### config.mk
export PLATFORM = ihp-sg13g2
export DESIGN_NAME = encoder4_2_reg
export DESIGN_NICKNAME = d
export VERILOG_FILES = /design/src/rtl/encoder4_2_reg.sv
export SDC_FILE = /design/constraint.sdc
export NUM_CORES = 1
export LEC_CHECK = 0
export BUFFER_PORTS_ARGS = -buffer_cell sg13g2_buf_4
export CAP_MARGIN = 20
export CORE_AREA = 20 20 83 86
export CTS_CLUSTER_DIAMETER = 50
export DETAILED_ROUTE_END_ITERATION = 7
export DIE_AREA = 0 0 103 106
export GPL_TIMING_DRIVEN = 0
export PLACE_DENSITY = 0.62
export SLEW_MARGIN = 20
export SYNTH_ARGS = -nofsm -noshare
export SYNTH_HDL_FRONTEND = slang
export SYNTH_SLANG_ARGS = --single-unit
### constraint.sdc
create_clock -name sys_clk -period 1 [get_ports sys_clk]
set_clock_uncertainty 0.1 [all_clocks]
set_input_delay 0.1 -clock sys_clk [delete_from_list [all_inputs] [get_ports sys_clk]]
set_output_delay 0.1 -clock sys_clk [all_outputs]
set_load 0.01 [all_outputs]
### src/rtl/encoder4_2_reg.sv
// Registered 4-to-2 priority encoder with a valid/ready output and one transfer per press.
// Define ENC_DEBOUNCE_EN to build the DEB state that requires DEB_CNT stable cycles before capture.
module encoder4_2_reg #(
    parameter int DEB_CNT = 4
) (
    input  logic       sys_clk,
    input  logic       sys_rst,
    input  logic [3:0] in,
    input  logic       out_ready,
    output logic [1:0] out_code,
    output logic       out_valid,
    output logic       err_multi,
    output logic [7:0] press_cnt,
    output logic       busy
);

    // Handshake: out_code/err_multi are held with out_valid until a rising edge
    // sees out_valid & out_ready; out_ready may already be high when out_valid rises.

    if (DEB_CNT < 1) begin : g_bad_deb_cnt
        $error("DEB_CNT must be at least 1");
    end

    typedef enum logic [1:0] {
        IDLE    = 2'd0,
        PRESENT = 2'd1,
        RELEASE = 2'd2
`ifdef ENC_DEBOUNCE_EN
        ,
        DEB     = 2'd3
`endif
    } state_t;

    state_t     state;
    state_t     state_next;
    logic [3:0] in_meta;
    logic [3:0] in_sync;
    logic [3:0] cap_pat;
    logic       in_any;
    logic       capture;
    logic       transfer;

    function automatic logic [1:0] enc_code(input logic [3:0] p);
        if (p[3])      return 2'd3;
        else if (p[2]) return 2'd2;
        else if (p[1]) return 2'd1;
        else           return 2'd0;
    endfunction

    // More than one bit set exactly when clearing the lowest set bit leaves something.
    function automatic logic enc_multi(input logic [3:0] p);
        return (p & (p - 4'd1)) != 4'd0;
    endfunction

    always_ff @(posedge sys_clk or posedge sys_rst) begin
        if (sys_rst) begin
            in_meta <= 4'd0;
            in_sync <= 4'd0;
        end else begin
            in_meta <= in;
            in_sync <= in_meta;
        end
    end

    assign in_any = (in_sync != 4'd0);

`ifdef ENC_DEBOUNCE_EN
    localparam int DEB_W = $clog2(DEB_CNT) + 1;
    localparam logic [DEB_W-1:0] DEB_LAST = DEB_W'(DEB_CNT - 1);

    logic [3:0]       deb_pat;
    logic [DEB_W-1:0] deb_cnt;
    logic             deb_same;
    logic             deb_done;

    assign deb_same = (in_sync == deb_pat);
    assign deb_done = deb_same && (deb_cnt == DEB_LAST);
    assign cap_pat  = deb_pat;

    // Any pattern change restarts the stability count from zero.
    always_ff @(posedge sys_clk or posedge sys_rst) begin
        if (sys_rst) begin
            deb_pat <= 4'd0;
            deb_cnt <= '0;
        end else if (state == IDLE) begin
            deb_pat <= in_sync;
            deb_cnt <= '0;
        end else if (state == DEB) begin
            if (!deb_same) begin
                deb_pat <= in_sync;
                deb_cnt <= '0;
            end else if (!deb_done) begin
                deb_cnt <= deb_cnt + 1'b1;
            end
        end
    end
`else
    assign cap_pat = in_sync;
`endif

    always_ff @(posedge sys_clk or posedge sys_rst) begin
        if (sys_rst) state <= IDLE;
        else         state <= state_next;
    end

    always_comb begin
        state_next = state;
        case (state)
            IDLE: begin
`ifdef ENC_DEBOUNCE_EN
                if (in_any) state_next = DEB;
`else
                if (in_any) state_next = PRESENT;
`endif
            end
`ifdef ENC_DEBOUNCE_EN
            DEB: begin
                if (!in_any)       state_next = IDLE;
                else if (deb_done) state_next = PRESENT;
            end
`endif
            PRESENT: begin
                if (out_ready) state_next = RELEASE;
            end
            RELEASE: begin
                if (!in_any) state_next = IDLE;
            end
            default: state_next = IDLE;
        endcase
    end

    always_comb begin
        capture  = 1'b0;
        transfer = 1'b0;
        busy     = (state != IDLE);
        case (state)
`ifdef ENC_DEBOUNCE_EN
            DEB:     capture  = in_any && deb_done;
`else
            IDLE:    capture  = in_any;
`endif
            PRESENT: transfer = out_ready;
            default: ;
        endcase
    end

    always_ff @(posedge sys_clk or posedge sys_rst) begin
        if (sys_rst) begin
            out_code  <= 2'd0;
            err_multi <= 1'b0;
            out_valid <= 1'b0;
            press_cnt <= 8'd0;
        end else if (capture) begin
            out_code  <= enc_code(cap_pat);
            err_multi <= enc_multi(cap_pat);
            out_valid <= 1'b1;
        end else if (transfer) begin
            out_valid <= 1'b0;
            press_cnt <= press_cnt + 8'd1;
        end
    end

endmodule

### ihp-sg13g2_excerpts/config.mk
# Some lines of ihp-sg13g2/config.mk
# A value set with ?= is a default, which the design's own settings replace.
export DONT_USE_CELLS += \
sg13g2_lgcp_1 \
sg13g2_sighold \
sg13g2_slgcp_1 \
sg13g2_dfrbp_2
export IO_PLACER_V ?= Metal2
export IO_PLACER_H ?= Metal3
export CORE_MARGIN ?= 17.5
export PLACE_DENSITY ?= 0.65
export MIN_ROUTING_LAYER    ?= Metal2
export MAX_ROUTING_LAYER    ?= Metal5
### ihp-sg13g2_excerpts/tech.lef
# Some lines of ihp-sg13g2/lef/sg13g2_tech.lef
LAYER Metal2
  TYPE ROUTING ;
  DIRECTION VERTICAL ;
  PITCH 0.48 ;
  WIDTH 0.20 ;
END Metal2
LAYER Metal3
  TYPE ROUTING ;
  DIRECTION HORIZONTAL ;
  PITCH 0.42 ;
  WIDTH 0.20 ;
END Metal3
LAYER Metal4
  TYPE ROUTING ;
  DIRECTION VERTICAL ;
  PITCH 0.48 ;
  WIDTH 0.20 ;
END Metal4
LAYER Metal5
  TYPE ROUTING ;
  DIRECTION HORIZONTAL ;
  PITCH 0.42 ;
  WIDTH 0.20 ;
END Metal5
# Some lines of ihp-sg13g2/lef/sg13g2_stdcell.lef
SITE CoreSite
  CLASS CORE ;
  SIZE 0.48 BY 3.78 ;
END CoreSite
### ihp-sg13g2_excerpts/setRC.tcl
# Some lines of ihp-sg13g2/setRC.tcl
# Resistance in kohm and capacitance in pF, per um of wire. Final timing uses extracted values instead.
set_layer_rc -layer Metal2 -resistance 2.53519E-03 -capacitance 1.69121E-04
set_layer_rc -layer Metal3 -resistance 1.54329E-03 -capacitance 1.82832E-04
set_layer_rc -layer Metal4 -resistance 6.31424E-04 -capacitance 1.66454E-04
set_layer_rc -layer Metal5 -resistance 6.84051E-04 -capacitance 8.57431E-05
set_wire_rc -signal -resistance 2.07259E-03 -capacitance 1.73072E-04
set_wire_rc -clock -resistance 2.48603E-03 -capacitance 1.44812E-04
### ihp-sg13g2_excerpts/cells.lib
/* An excerpt, not the whole library; the values are those that the flow read. Cells: for some kinds
   of gate, the type with the most total area after synthesis of run 1. It also covers part of the
   worst setup path after synthesis of run 1. Some of that path's arcs have their delay table, in
   full. Of an arc's conditions, only those that set its delay on the path are kept. Other cells,
   attributes and tables are omitted. */
/* ihp-sg13g2/lib/sg13g2_stdcell_typ_1p20V_25C.lib */
library (sg13g2_stdcell_typ_1p20V_25C) {
  delay_model : table_lookup;
  capacitive_load_unit (1,pf);
  leakage_power_unit : "1pW";
  time_unit : "1ns";
  voltage_unit : "1V";
  nom_temperature : 25;
  nom_voltage : 1.2;
  operating_conditions (sg13g2_stdcell_typ_1p20V_25C) {
    process : 1;
    temperature : 25;
    voltage : 1.2;
  }
  lu_table_template (TIMING_DELAY_7x7ds1) {
    variable_1 : input_net_transition;
    variable_2 : total_output_net_capacitance;
  }
  cell (sg13g2_dfrbpq_1) {
    area : 48.9888;
    cell_leakage_power : 510.516;
    pin (Q) {
      direction : "output";
      function : "IQ";
    }
    pin (CLK) {
      direction : "input";
      capacitance : 0.00276968;
      rise_capacitance : 0.00296935;
      fall_capacitance : 0.00253673;
    }
    pin (D) {
      direction : "input";
      capacitance : 0.00141962;
      rise_capacitance : 0.00140953;
      fall_capacitance : 0.00142972;
    }
    pin (RESET_B) {
      direction : "input";
      capacitance : 0.00508666;
      rise_capacitance : 0.00509659;
      fall_capacitance : 0.00507838;
    }
    ff (IQ,IQN) {
      clear : "RESET_B'";
      clocked_on : "CLK";
      next_state : "D";
    }
  }
  cell (sg13g2_nand3b_1) {
    area : 12.7008;
    pin (Y) {
      direction : "output";
      function : "!(!A_N*B*C)";
      timing () {
        related_pin : "C";
        timing_sense : negative_unate;
        timing_type : combinational;
        cell_fall (TIMING_DELAY_7x7ds1) {
          index_1 ("0.0186, 0.0966, 0.174, 0.3294, 0.6408, 1.263, 2.5074");
          index_2 ("0.001, 0.0234, 0.039, 0.0648, 0.108, 0.18, 0.3");
          values ( \
            "0.0602347, 0.196311, 0.289526, 0.443685, 0.701302, 1.13078, 1.84671", \
            "0.0852217, 0.226951, 0.320666, 0.475036, 0.733121, 1.16292, 1.87931", \
            "0.10193, 0.253028, 0.347963, 0.502714, 0.761096, 1.19073, 1.90678", \
            "0.125252, 0.297875, 0.3982, 0.556315, 0.81563, 1.24579, 1.96327", \
            "0.156048, 0.372453, 0.48493, 0.655241, 0.923731, 1.35708, 2.07363", \
            "0.194118, 0.488339, 0.623842, 0.820704, 1.115, 1.57035, 2.29791", \
            "0.252543, 0.653643, 0.835225, 1.07949, 1.42691, 1.93549, 2.71271" \
          );
        }
      }
    }
    pin (A_N) {
      direction : "input";
      capacitance : 0.00222256;
      rise_capacitance : 0.00225252;
      fall_capacitance : 0.00219259;
    }
    pin (B) {
      direction : "input";
      capacitance : 0.00297309;
      rise_capacitance : 0.00307879;
      fall_capacitance : 0.00286738;
    }
    pin (C) {
      direction : "input";
      capacitance : 0.00298984;
      rise_capacitance : 0.00311115;
      fall_capacitance : 0.00286853;
    }
  }
  cell (sg13g2_nor3_2) {
    area : 16.3296;
    pin (Y) {
      direction : "output";
      function : "!(A+B+C)";
      timing () {
        related_pin : "B";
        timing_sense : negative_unate;
        timing_type : combinational;
        cell_rise (TIMING_DELAY_7x7ds1) {
          index_1 ("0.0186, 0.0966, 0.174, 0.3294, 0.6408, 1.263, 2.5074");
          index_2 ("0.001, 0.0468, 0.078, 0.1296, 0.216, 0.36, 0.6");
          values ( \
            "0.0646975, 0.269395, 0.406645, 0.633352, 1.01275, 1.64505, 2.69874", \
            "0.0892436, 0.298488, 0.43628, 0.663492, 1.04352, 1.67575, 2.72967", \
            "0.103805, 0.324675, 0.46273, 0.689967, 1.07028, 1.70316, 2.75697", \
            "0.121817, 0.374676, 0.516109, 0.744561, 1.12484, 1.75806, 2.81241", \
            "0.144463, 0.459076, 0.61494, 0.853322, 1.23753, 1.87139, 2.92623", \
            "0.178861, 0.584793, 0.771326, 1.04058, 1.44919, 2.09473, 3.1501", \
            "0.233236, 0.762208, 1.00207, 1.33103, 1.8054, 2.50736, 3.5984" \
          );
        }
      }
    }
    pin (A) {
      direction : "input";
      capacitance : 0.00575969;
      rise_capacitance : 0.00569391;
      fall_capacitance : 0.00582547;
    }
    pin (B) {
      direction : "input";
      capacitance : 0.0057518;
      rise_capacitance : 0.00575015;
      fall_capacitance : 0.00575344;
    }
    pin (C) {
      direction : "input";
      capacitance : 0.00557185;
      rise_capacitance : 0.00574315;
      fall_capacitance : 0.00540054;
    }
  }
  cell (sg13g2_o21ai_1) {
    area : 9.072;
    cell_leakage_power : 126.64;
    pin (Y) {
      direction : "output";
      function : "!((A1+A2)*B1)";
    }
    pin (A1) {
      direction : "input";
      capacitance : 0.00337155;
      rise_capacitance : 0.00346418;
      fall_capacitance : 0.00327892;
    }
    pin (A2) {
      direction : "input";
      capacitance : 0.0033406;
      rise_capacitance : 0.00352754;
      fall_capacitance : 0.00315366;
    }
    pin (B1) {
      direction : "input";
      capacitance : 0.00320963;
      rise_capacitance : 0.00329962;
      fall_capacitance : 0.00311964;
    }
  }
  cell (sg13g2_xor2_1) {
    area : 14.5152;
    cell_leakage_power : 184.817;
    pin (X) {
      direction : "output";
      function : "(A^B)";
      timing () {
        related_pin : "B";
        timing_sense : positive_unate;
        timing_type : combinational;
        when : "!A";
        cell_rise (TIMING_DELAY_7x7ds1) {
          index_1 ("0.0186, 0.0966, 0.174, 0.3294, 0.6408, 1.263, 2.5074");
          index_2 ("0.001, 0.0234, 0.039, 0.0648, 0.108, 0.18, 0.3");
          values ( \
            "0.0748588, 0.203347, 0.292217, 0.440351, 0.688996, 1.10486, 1.79748", \
            "0.106176, 0.236836, 0.326459, 0.474968, 0.723575, 1.1395, 1.83238", \
            "0.127468, 0.258204, 0.347816, 0.496313, 0.745252, 1.16054, 1.85355", \
            "0.158904, 0.289961, 0.379787, 0.528071, 0.776976, 1.1926, 1.8856", \
            "0.203132, 0.33678, 0.426962, 0.574869, 0.823816, 1.23898, 1.93141", \
            "0.26273, 0.40308, 0.493507, 0.641577, 0.890709, 1.30495, 1.99694", \
            "0.338786, 0.497061, 0.586137, 0.734581, 0.983348, 1.39776, 2.08997" \
          );
        }
      }
    }
    pin (A) {
      direction : "input";
      capacitance : 0.00574527;
      rise_capacitance : 0.00581365;
      fall_capacitance : 0.00567688;
    }
    pin (B) {
      direction : "input";
      capacitance : 0.00513561;
      rise_capacitance : 0.00521677;
      fall_capacitance : 0.00505445;
    }
  }
}
# Cells and area after synthesis of run 1, for the excerpt's cell types
# synth_cells_by_type
lib_cell	n	total_area_um2
dfrbpq_1	22	1077.8
xor2_1	5	72.6
o21ai_1	6	54.4
nor3_2	1	16.3
nand3b_1	1	12.7
types not in the excerpt (16)	40	372.0
total	75	1605.7

# Slew, load and delay along the worst setup path after synthesis of run 1
# No wires, ideal clock.
# synth_path_start
kind	register -> register
launch_clock_arrival_ns	0.0000
# synth_path_arcs
lib_cell	pins	edge_in_out	in_slew_ns	fanout	load_pF	arc_delay_ns
dfrbpq_1	CLK->Q	rise->rise	0.0000	8	0.0248	0.2163
nand3b_1	C->Y	rise->fall	0.1086	5	0.0201	0.2098
nor3_2	B->Y	fall->rise	0.1906	1	0.0052	0.1264
xor2_1	B->X	rise->rise	0.0884	1	0.0014	0.1052
# synth_path_end
arrival_time_ns	0.6577
required_ns	0.7762
slack_ns	0.1185

==> results of run 1 <==
[cell usage in the layout (no fill, tap or decap)]
| master | instances |
|---|---|
| o21ai_1 | 6 |
| dfrbpq_1 | 18 |
| and2_1 | 1 |
| nand4_1 | 2 |
| xor2_1 | 5 |
| and3_1 | 1 |
| buf_4 | 20 |
| nor3_2 | 1 |
| nand2_2 | 1 |
| or3_1 | 1 |
| xnor2_1 | 4 |
| nor4_2 | 1 |
| dfrbpq_2 | 4 |
| inv_1 | 9 |
| nand3b_1 | 1 |
| dlygate4sd3_1 | 4 |
| nand2b_1 | 1 |
| mux2_1 | 1 |
| nor2_1 | 6 |
| a21oi_1 | 4 |
| buf_1 | 8 |
| nor3_1 | 1 |
| nand3_1 | 1 |
| a221oi_1 | 1 |
| nor2_2 | 1 |
| buf_2 | 5 |
| nand2_1 | 4 |
| nor4_1 | 1 |
| or4_1 | 1 |
[report_power, final]
part | switching [mW] | internal (mW)
clock network | 0.176 | 0.106
registers | 0.162 | 1.55
logic | 0.316 | 0.413
total | 0.653 | 2.07
[worst max-delay path by stage]
stage | to | slack, ns | start | cells past startpoint
after floorplan | press_cnt[4] | 0.12 | state[0] | 3
after global routing | press_cnt[7] | -0.05 | press_cnt[4] | 4
after CTS | press_cnt[6] | 0.02 | press_cnt[2] | 3
after global placement | err_multi | 0.01 | sys_rst | 2
after detailed placement | press_cnt[6] | 0.01 | state[0] | 3
final | press_cnt[6] | 0.03 | state[1] | 3
[final cells by class]
cell class              instances  area, um^2  area share
clock buffers                   5        45.4      0.0216
clock inverters                 2        10.9     0.00518
inverters                       7        38.1      0.0181
multi-input cells              46         508       0.242
flip-flops and latches         22        1090       0.516
repair buffers                 32         414       0.197
[worst register-to-register path: cells and delay by family (launching register included)]
family           cells  stage delay [ns]
XOR/XNOR             1             0.13
flip-flops           1             0.23
AND/OR/NAND/NOR      2             0.38
[repair_timing]
action,4_1_cts,5_1_grt
pin swaps,0,2
resized for setup,2,5
setup endpoints to repair,2,4
endpoints found under the hold margin,4,0
setup buffers,0,6
hold buffers,4,0
[per-stage QoR]
step | instances | util | setup WS, ns | hold WS [ns] | area, um^2
after floorplan | 75 | - | 0.119 | 0.0322 | 1610
after global placement | 94 | 0.499 | 0.0110 | 0.0843 | 1880
after detailed placement | 97 | 0.504 | 0.0114 | 0.0842 | 1900
after CTS | 108 | 0.538 | 0.0221 | 0.0114 | 2030
after global routing | 114 | 0.557 | -0.0479 | 0.0219 | 2100
final | 114 | 0.557 | 0.0273 | 0.0187 | 2100
[metal layers]
| metal | GRT usage | part of all wire | routed length (um) | vias up |
|---|---|---|---|---|
| Metal1 | - | - | - | 350 |
| Metal4 | 0 | 0.023 | 60 | 0 |
| Metal5 | 0 | 0 | 0 | - |
| Metal2 | 0.0966 | 0.57 | 1460 | 275 |
| Metal3 | 0.0527 | 0.41 | 1050 | 12 |
[synthesized netlist by cell type]
cell type and instances:
xnor2_1 4, nor3_2 1, inv_1 7, nor2_1 7, o21ai_1 6, nand2b_1 1
nand3_1 1, nand2_1 5, a221oi_1 1, and2_1 1, nor4_1 2, mux2_1 1
or3_1 1, xor2_1 5, dfrbpq_1 22, or4_1 1, and3_1 1, nand3b_1 1
nand4_1 2, nor3_1 1, a21oi_1 4
[registers in the layout, indices dropped and copies added (netlist names)]
name / cells
in_meta: 4
out_code: 2
cap_pat: 4
err_multi: 1
press_cnt: 8
state: 2
out_valid: 1
[logic make-up after synthesis]
kind of cell | after synthesis | share of synthesized area
flip-flops | 22 | 0.671
multiplexers | 1 | 0.0113
XOR/XNOR | 9 | 0.0814
AND/OR/NAND/NOR | 25 | 0.147
AO/OA/AOI/OAI | 11 | 0.0655
buffers and inverters | 7 | 0.0237
==> results_dict.tcl, run 1 <==
set metrics [dict create \
    hp-start "out_ready" \
    cp_slowest_cell "dfrbpq_1" \
    postSynthAreaPerCell_um2 21.4 \
    grt_pass1_wl_mm 4.12 \
    reg2reg_depth 3 \
    fmax_mhz 1030 \
    path_class "reg2reg" \
    grt_max_degree 9 \
    drive_gt1_frac 0.289 \
    crit_fanout 6 \
    clock_sinks 22 \
    grt_use_total 0.0356 \
    first_global_vias 656 \
    endpoint_kind "flip-flop" \
    fin_crit_ns 0.973 \
    power.leakage_nw 119 \
    floorplan.initialDensity 0.425 \
    setup_violations 0 \
    detail_route.first_pass.iterations 4 \
    routed_wl_mm 2.57 \
    die_w_um 103 \
    hold_path_end "press_cnt[1]" \
    crit_path_cell_trace "nand2b_1, nor4_1, xor2_1" \
    io_pins 20 \
    clk_latency_ns 0.19 \
    clock_tree.root_cell "buf_2" \
    antenna_cells 0 \
    drt_iter0_drc 21 \
    power_density_mw_per_mm2 1300 \
    cts_tree "built" \
    fillCellCount 201 \
    fp.dieH_um 106 \
    synth-seq-area-share 0.671 \
    ys_seq_elements 22 \
    worst_path_largest_cell_delay_ns 0.23 \
    routed-via-count 637 \
    yosys.area.top_type_share 0.671 \
    syn_to_final_growth_pct 30.8 \
    final-max-slew-violation-count 0 \
    r2r_setup_slack_ns 0.03 \
    slew_headroom 0.909 \
    grt_overflow_total 0 \
    power_mw 2.72 \
    wl_per_cell_um 22.6 \
    die-area_mm2 0.0109 \
    crit_path_start_kind "flip-flop" \
    timing.setup.tns_ns 0 \
    drv_fanout 0 \
    avgViaCountPerCell 5.59 \
    htree_levels 2 \
    ys_warn_count 1 \
    synth_largest_area_cell "dfrbpq_1" \
    cp_num_buf_inv 0 \
    syn_inst 75 \
    rr_startpoint "state[1]" \
    worstPathRequired_ns 0.97 \
    hold_viol_final 0 \
    ir_worst_vdd_mv 9.14 \
    worst_pin_slew_ns 0.228 \
    synth_cell_types 21 \
    numPortBuffers 19 \
    place.gp.congestion 0.510 \
    reg2reg_to "press_cnt[6]" \
    cts_buffers 5 \
    fin_nets 121 \
    ys_top_cells_by_area "dfrbpq_1 67%, xor2_1 4.5%, xnor2_1 3.6%, o21ai_1 3.4%, nor2_1 3.2%" \
    ant_nets 0 \
    cp_top_family "simple AND/OR/NAND/NOR gates" \
    syn_area_mm2 0.00161 \
    status "completed" \
    synth_fp_nets 82 \
    nWellTaps 0 \
    clock_path_buffers 2 \
    row_count 16 \
    dpl.hpwl_mm 1.78 \
    clk_pin_slew_worst_paths_ns 0.06 \
    cp.arrival_ns 0.94 \
    cap_violations 0 \
    post-route-period-util 0.973 \
    coreArea_mm2 0.00377 \
    antenna_found_initial 0 \
    worstHoldPathCells 3 \
    hp-class "in2reg" \
    drcViolationCount 0 \
    rsz0062_at_grt "true" \
]
No activity file was read; power rests on OpenSTA's default activity.
==> inputs of run 2 (changes only) <==
--- a/config.mk
+++ b/config.mk
@@ -5,7 +5,7 @@
 export SDC_FILE = /design/constraint.sdc
 export NUM_CORES = 1
 export LEC_CHECK = 0
-export BUFFER_PORTS_ARGS = -buffer_cell sg13g2_buf_4
+export BUFFER_PORTS_ARGS = -buffer_cell sg13g2_buf_2
 export CAP_MARGIN = 20
 export CORE_AREA = 20 20 83 86
 export CTS_CLUSTER_DIAMETER = 50
==> constraint.sdc (replaced) <==
create_clock -name sys_clk -period 1.25 [get_ports sys_clk]
set_clock_uncertainty 0.1 [all_clocks]
set_input_delay 0.125 -clock sys_clk [delete_from_list [all_inputs] [get_ports sys_clk]]
set_output_delay 0.125 -clock sys_clk [all_outputs]
set_load 0.05 [all_outputs]
==> run 2 against run 1 <==
  * Sequential power down 21%
  * Setup slack better by 0.10 ns
  * Via count down 9.3%
  * Critical path depth unchanged
  * Design area down 8.5%
  * Combinational power down 1%
  * Critical endpoint is now busy
  * Highest routed layer unchanged
==> results_dict.tcl, run 2 (synthesis results as in run 1) <==
set metrics [dict create \
    status "completed" \
    path_class "reg2out" \
    die_w_um 103 \
    numPortBuffers 19 \
    antenna_found_initial 0 \
    coreArea_mm2 0.00377 \
    wl_metal3_um 946 \
    cap_violations 0 \
    pwr-share-clk 0.099 \
    metal2Wirelength_mm 1.41 \
    switching_share 0.331 \
    drcViolationCount 0 \
    placed_area_mm2 0.00180 \
    worst_pin_slew_ns 0.258 \
    fin_crit_ns 1.12 \
    antenna_cells 0 \
    hp-class "in2reg" \
    clk_pin_slew_worst_paths_ns 0.07 \
    r2r_setup_slack_ns 0.24 \
    cp_slowest_cell "dfrbpq_1" \
    grt_overflow_total 0 \
    post-route-period-util 0.897 \
    reg2reg_to "press_cnt[7]" \
    detail_route.first_pass.iterations 4 \
    crit_path_start_kind "flip-flop" \
    timing.setup.tns_ns 0 \
    endpoint_kind "output port" \
    power_mw 2.30 \
    die-area_mm2 0.0109 \
    clock_path_buffers 2 \
    grt_pass1_wl_mm 3.79 \
    worst_path_largest_cell_delay_ns 0.25 \
    dpl.hpwl_mm 1.78 \
    multi_input_area_um2 490 \
    ctsHoldBuffers 4 \
    row_count 16 \
    dp_cells 97 \
    fillCellCount 222 \
    p_sw_uw 762 \
    wl_metal4_um 39 \
    most-common-layout-cells "24 x buf_2, 22 x dfrbpq_1, 9 x inv_1, 7 x nor2_1, 6 x o21ai_1" \
    worstPathRequired_ns 1.02 \
    crit_path_cell_trace "nor2_1, inv_1, buf_2" \
    drt_iter0_drc 23 \
    clk_latency_ns 0.20 \
    post-cts-setup-buffers 0 \
    reg2reg_depth 3 \
    rsz0062_at_grt "false" \
    rr_startpoint "state[0]" \
    htree_levels 2 \
    clock_tree.root_cell "buf_2" \
    clock_sinks 22 \
    fp.dieH_um 106 \
    hold_viol_final 0 \
    largest_reg_flops 8 \
    setup_violations 0 \
    crit_end "busy" \
    final_common_cell "buf_2" \
    routed-via-count 578 \
    fin_area_mm2 0.00192 \
    routed_wl_mm 2.39 \
    power.leakage_nw 124 \
    seq_area_mm2 0.00108 \
    combPwrFrac 0.313 \
    crit_fanout 8 \
    cts_tree "built" \
    cp.arrival_ns 0.90 \
    floorplan.initialDensity 0.425 \
    p_int_mw 1.54 \
    drv_fanout 0 \
    io_pins 20 \
    syn_to_final_growth_pct 19.7 \
    pwr-share-seq 0.588 \
    ant_nets 0 \
    drive_gt1_frac 0.231 \
    wl_per_cell_um 22.2 \
    fmax_mhz 891 \
    cp-startpoint "state[0]" \
    grt_use_total 0.0329 \
    avgViaCountPerCell 5.35 \
    nWellTaps 0 \
    slew_headroom 0.897 \
    ir_worst_vdd_mv 6.34 \
    top_register "press_cnt" \
    place.gp.congestion 0.508 \
    final-max-slew-violation-count 0 \
    cts_buffers 5 \
    power_density_mw_per_mm2 1200 \
    fin_nets 115 \
    first_global_vias 609 \
    grt_max_degree 9 \
    final_cells 108 \
    cts.repair.resized 0 \
]
==> run 2: changes by cell type in the layout (fill, tap and decap cells not counted), moves of 4 or more <==
cell / change
buf_1: -5
dfrbpq_2: -4
buf_2: +19
dfrbpq_1: +4
buf_4: -20
==> run 2: how the worst min path moves through the flow <==
stage	from	endpoint	slack, ns	cells past startpoint
after floorplan	in[0]	in_meta[0]	0.06	0
after global placement	in_meta[2]	cap_pat[2]	0.08	0
after detailed placement	in_meta[0]	cap_pat[0]	0.08	0
after CTS	out_ready	press_cnt[1]	0.05	3
after global routing	out_ready	press_cnt[1]	0.06	3
final	out_ready	press_cnt[1]	0.05	3
==> run 2: through the flow <==
step / worst slack [ns] / util / hold slack, ns
floorplan: 0.213 / - / 0.0572
global placement: 0.237 / 0.471 / 0.0842
detailed placement: 0.252 / 0.477 / 0.0842
CTS: 0.115 / 0.509 / 0.0490
global route: 0.0272 / 0.509 / 0.0614
finish: 0.128 / 0.509 / 0.0504
==> run 2: power by group through the flow <==
stage                     Combinational (mW)  Sequential, mW  Clock (mW)
after floorplan                        0.242            1.63           0
after global placement                 0.718            1.36           0
after detailed placement               0.727            1.37           0
after CTS                              0.737            1.35       0.236
after global routing                   0.775            1.37       0.264
final                                  0.721            1.35       0.228
==> run 2: cell type report <==
class | instances | area share
Inverter | 7 | 0.0198
Clock inverter | 2 | 0.00567
Timing Repair Buffer | 26 | 0.135
Multi-Input combinational cell | 46 | 0.255
Clock buffer | 5 | 0.0236
Sequential cell | 22 | 0.561
==> run 2: per-layer routing <==
layer / vias up / part of all wire / track usage
Metal1: 335 / - / -
Metal2: 239 / 0.59 / 0.0924
Metal5: - / 0 / 0
Metal3: 4 / 0.40 / 0.0464
Metal4: 0 / 0.016 / 0
==> run 2: critical path: cells and delay by family (launching register included) <==
kind	cells	cell delay, ns
buffers and inverters	2	0.27
and+or+nand+nor	1	0.19
DFF	1	0.25
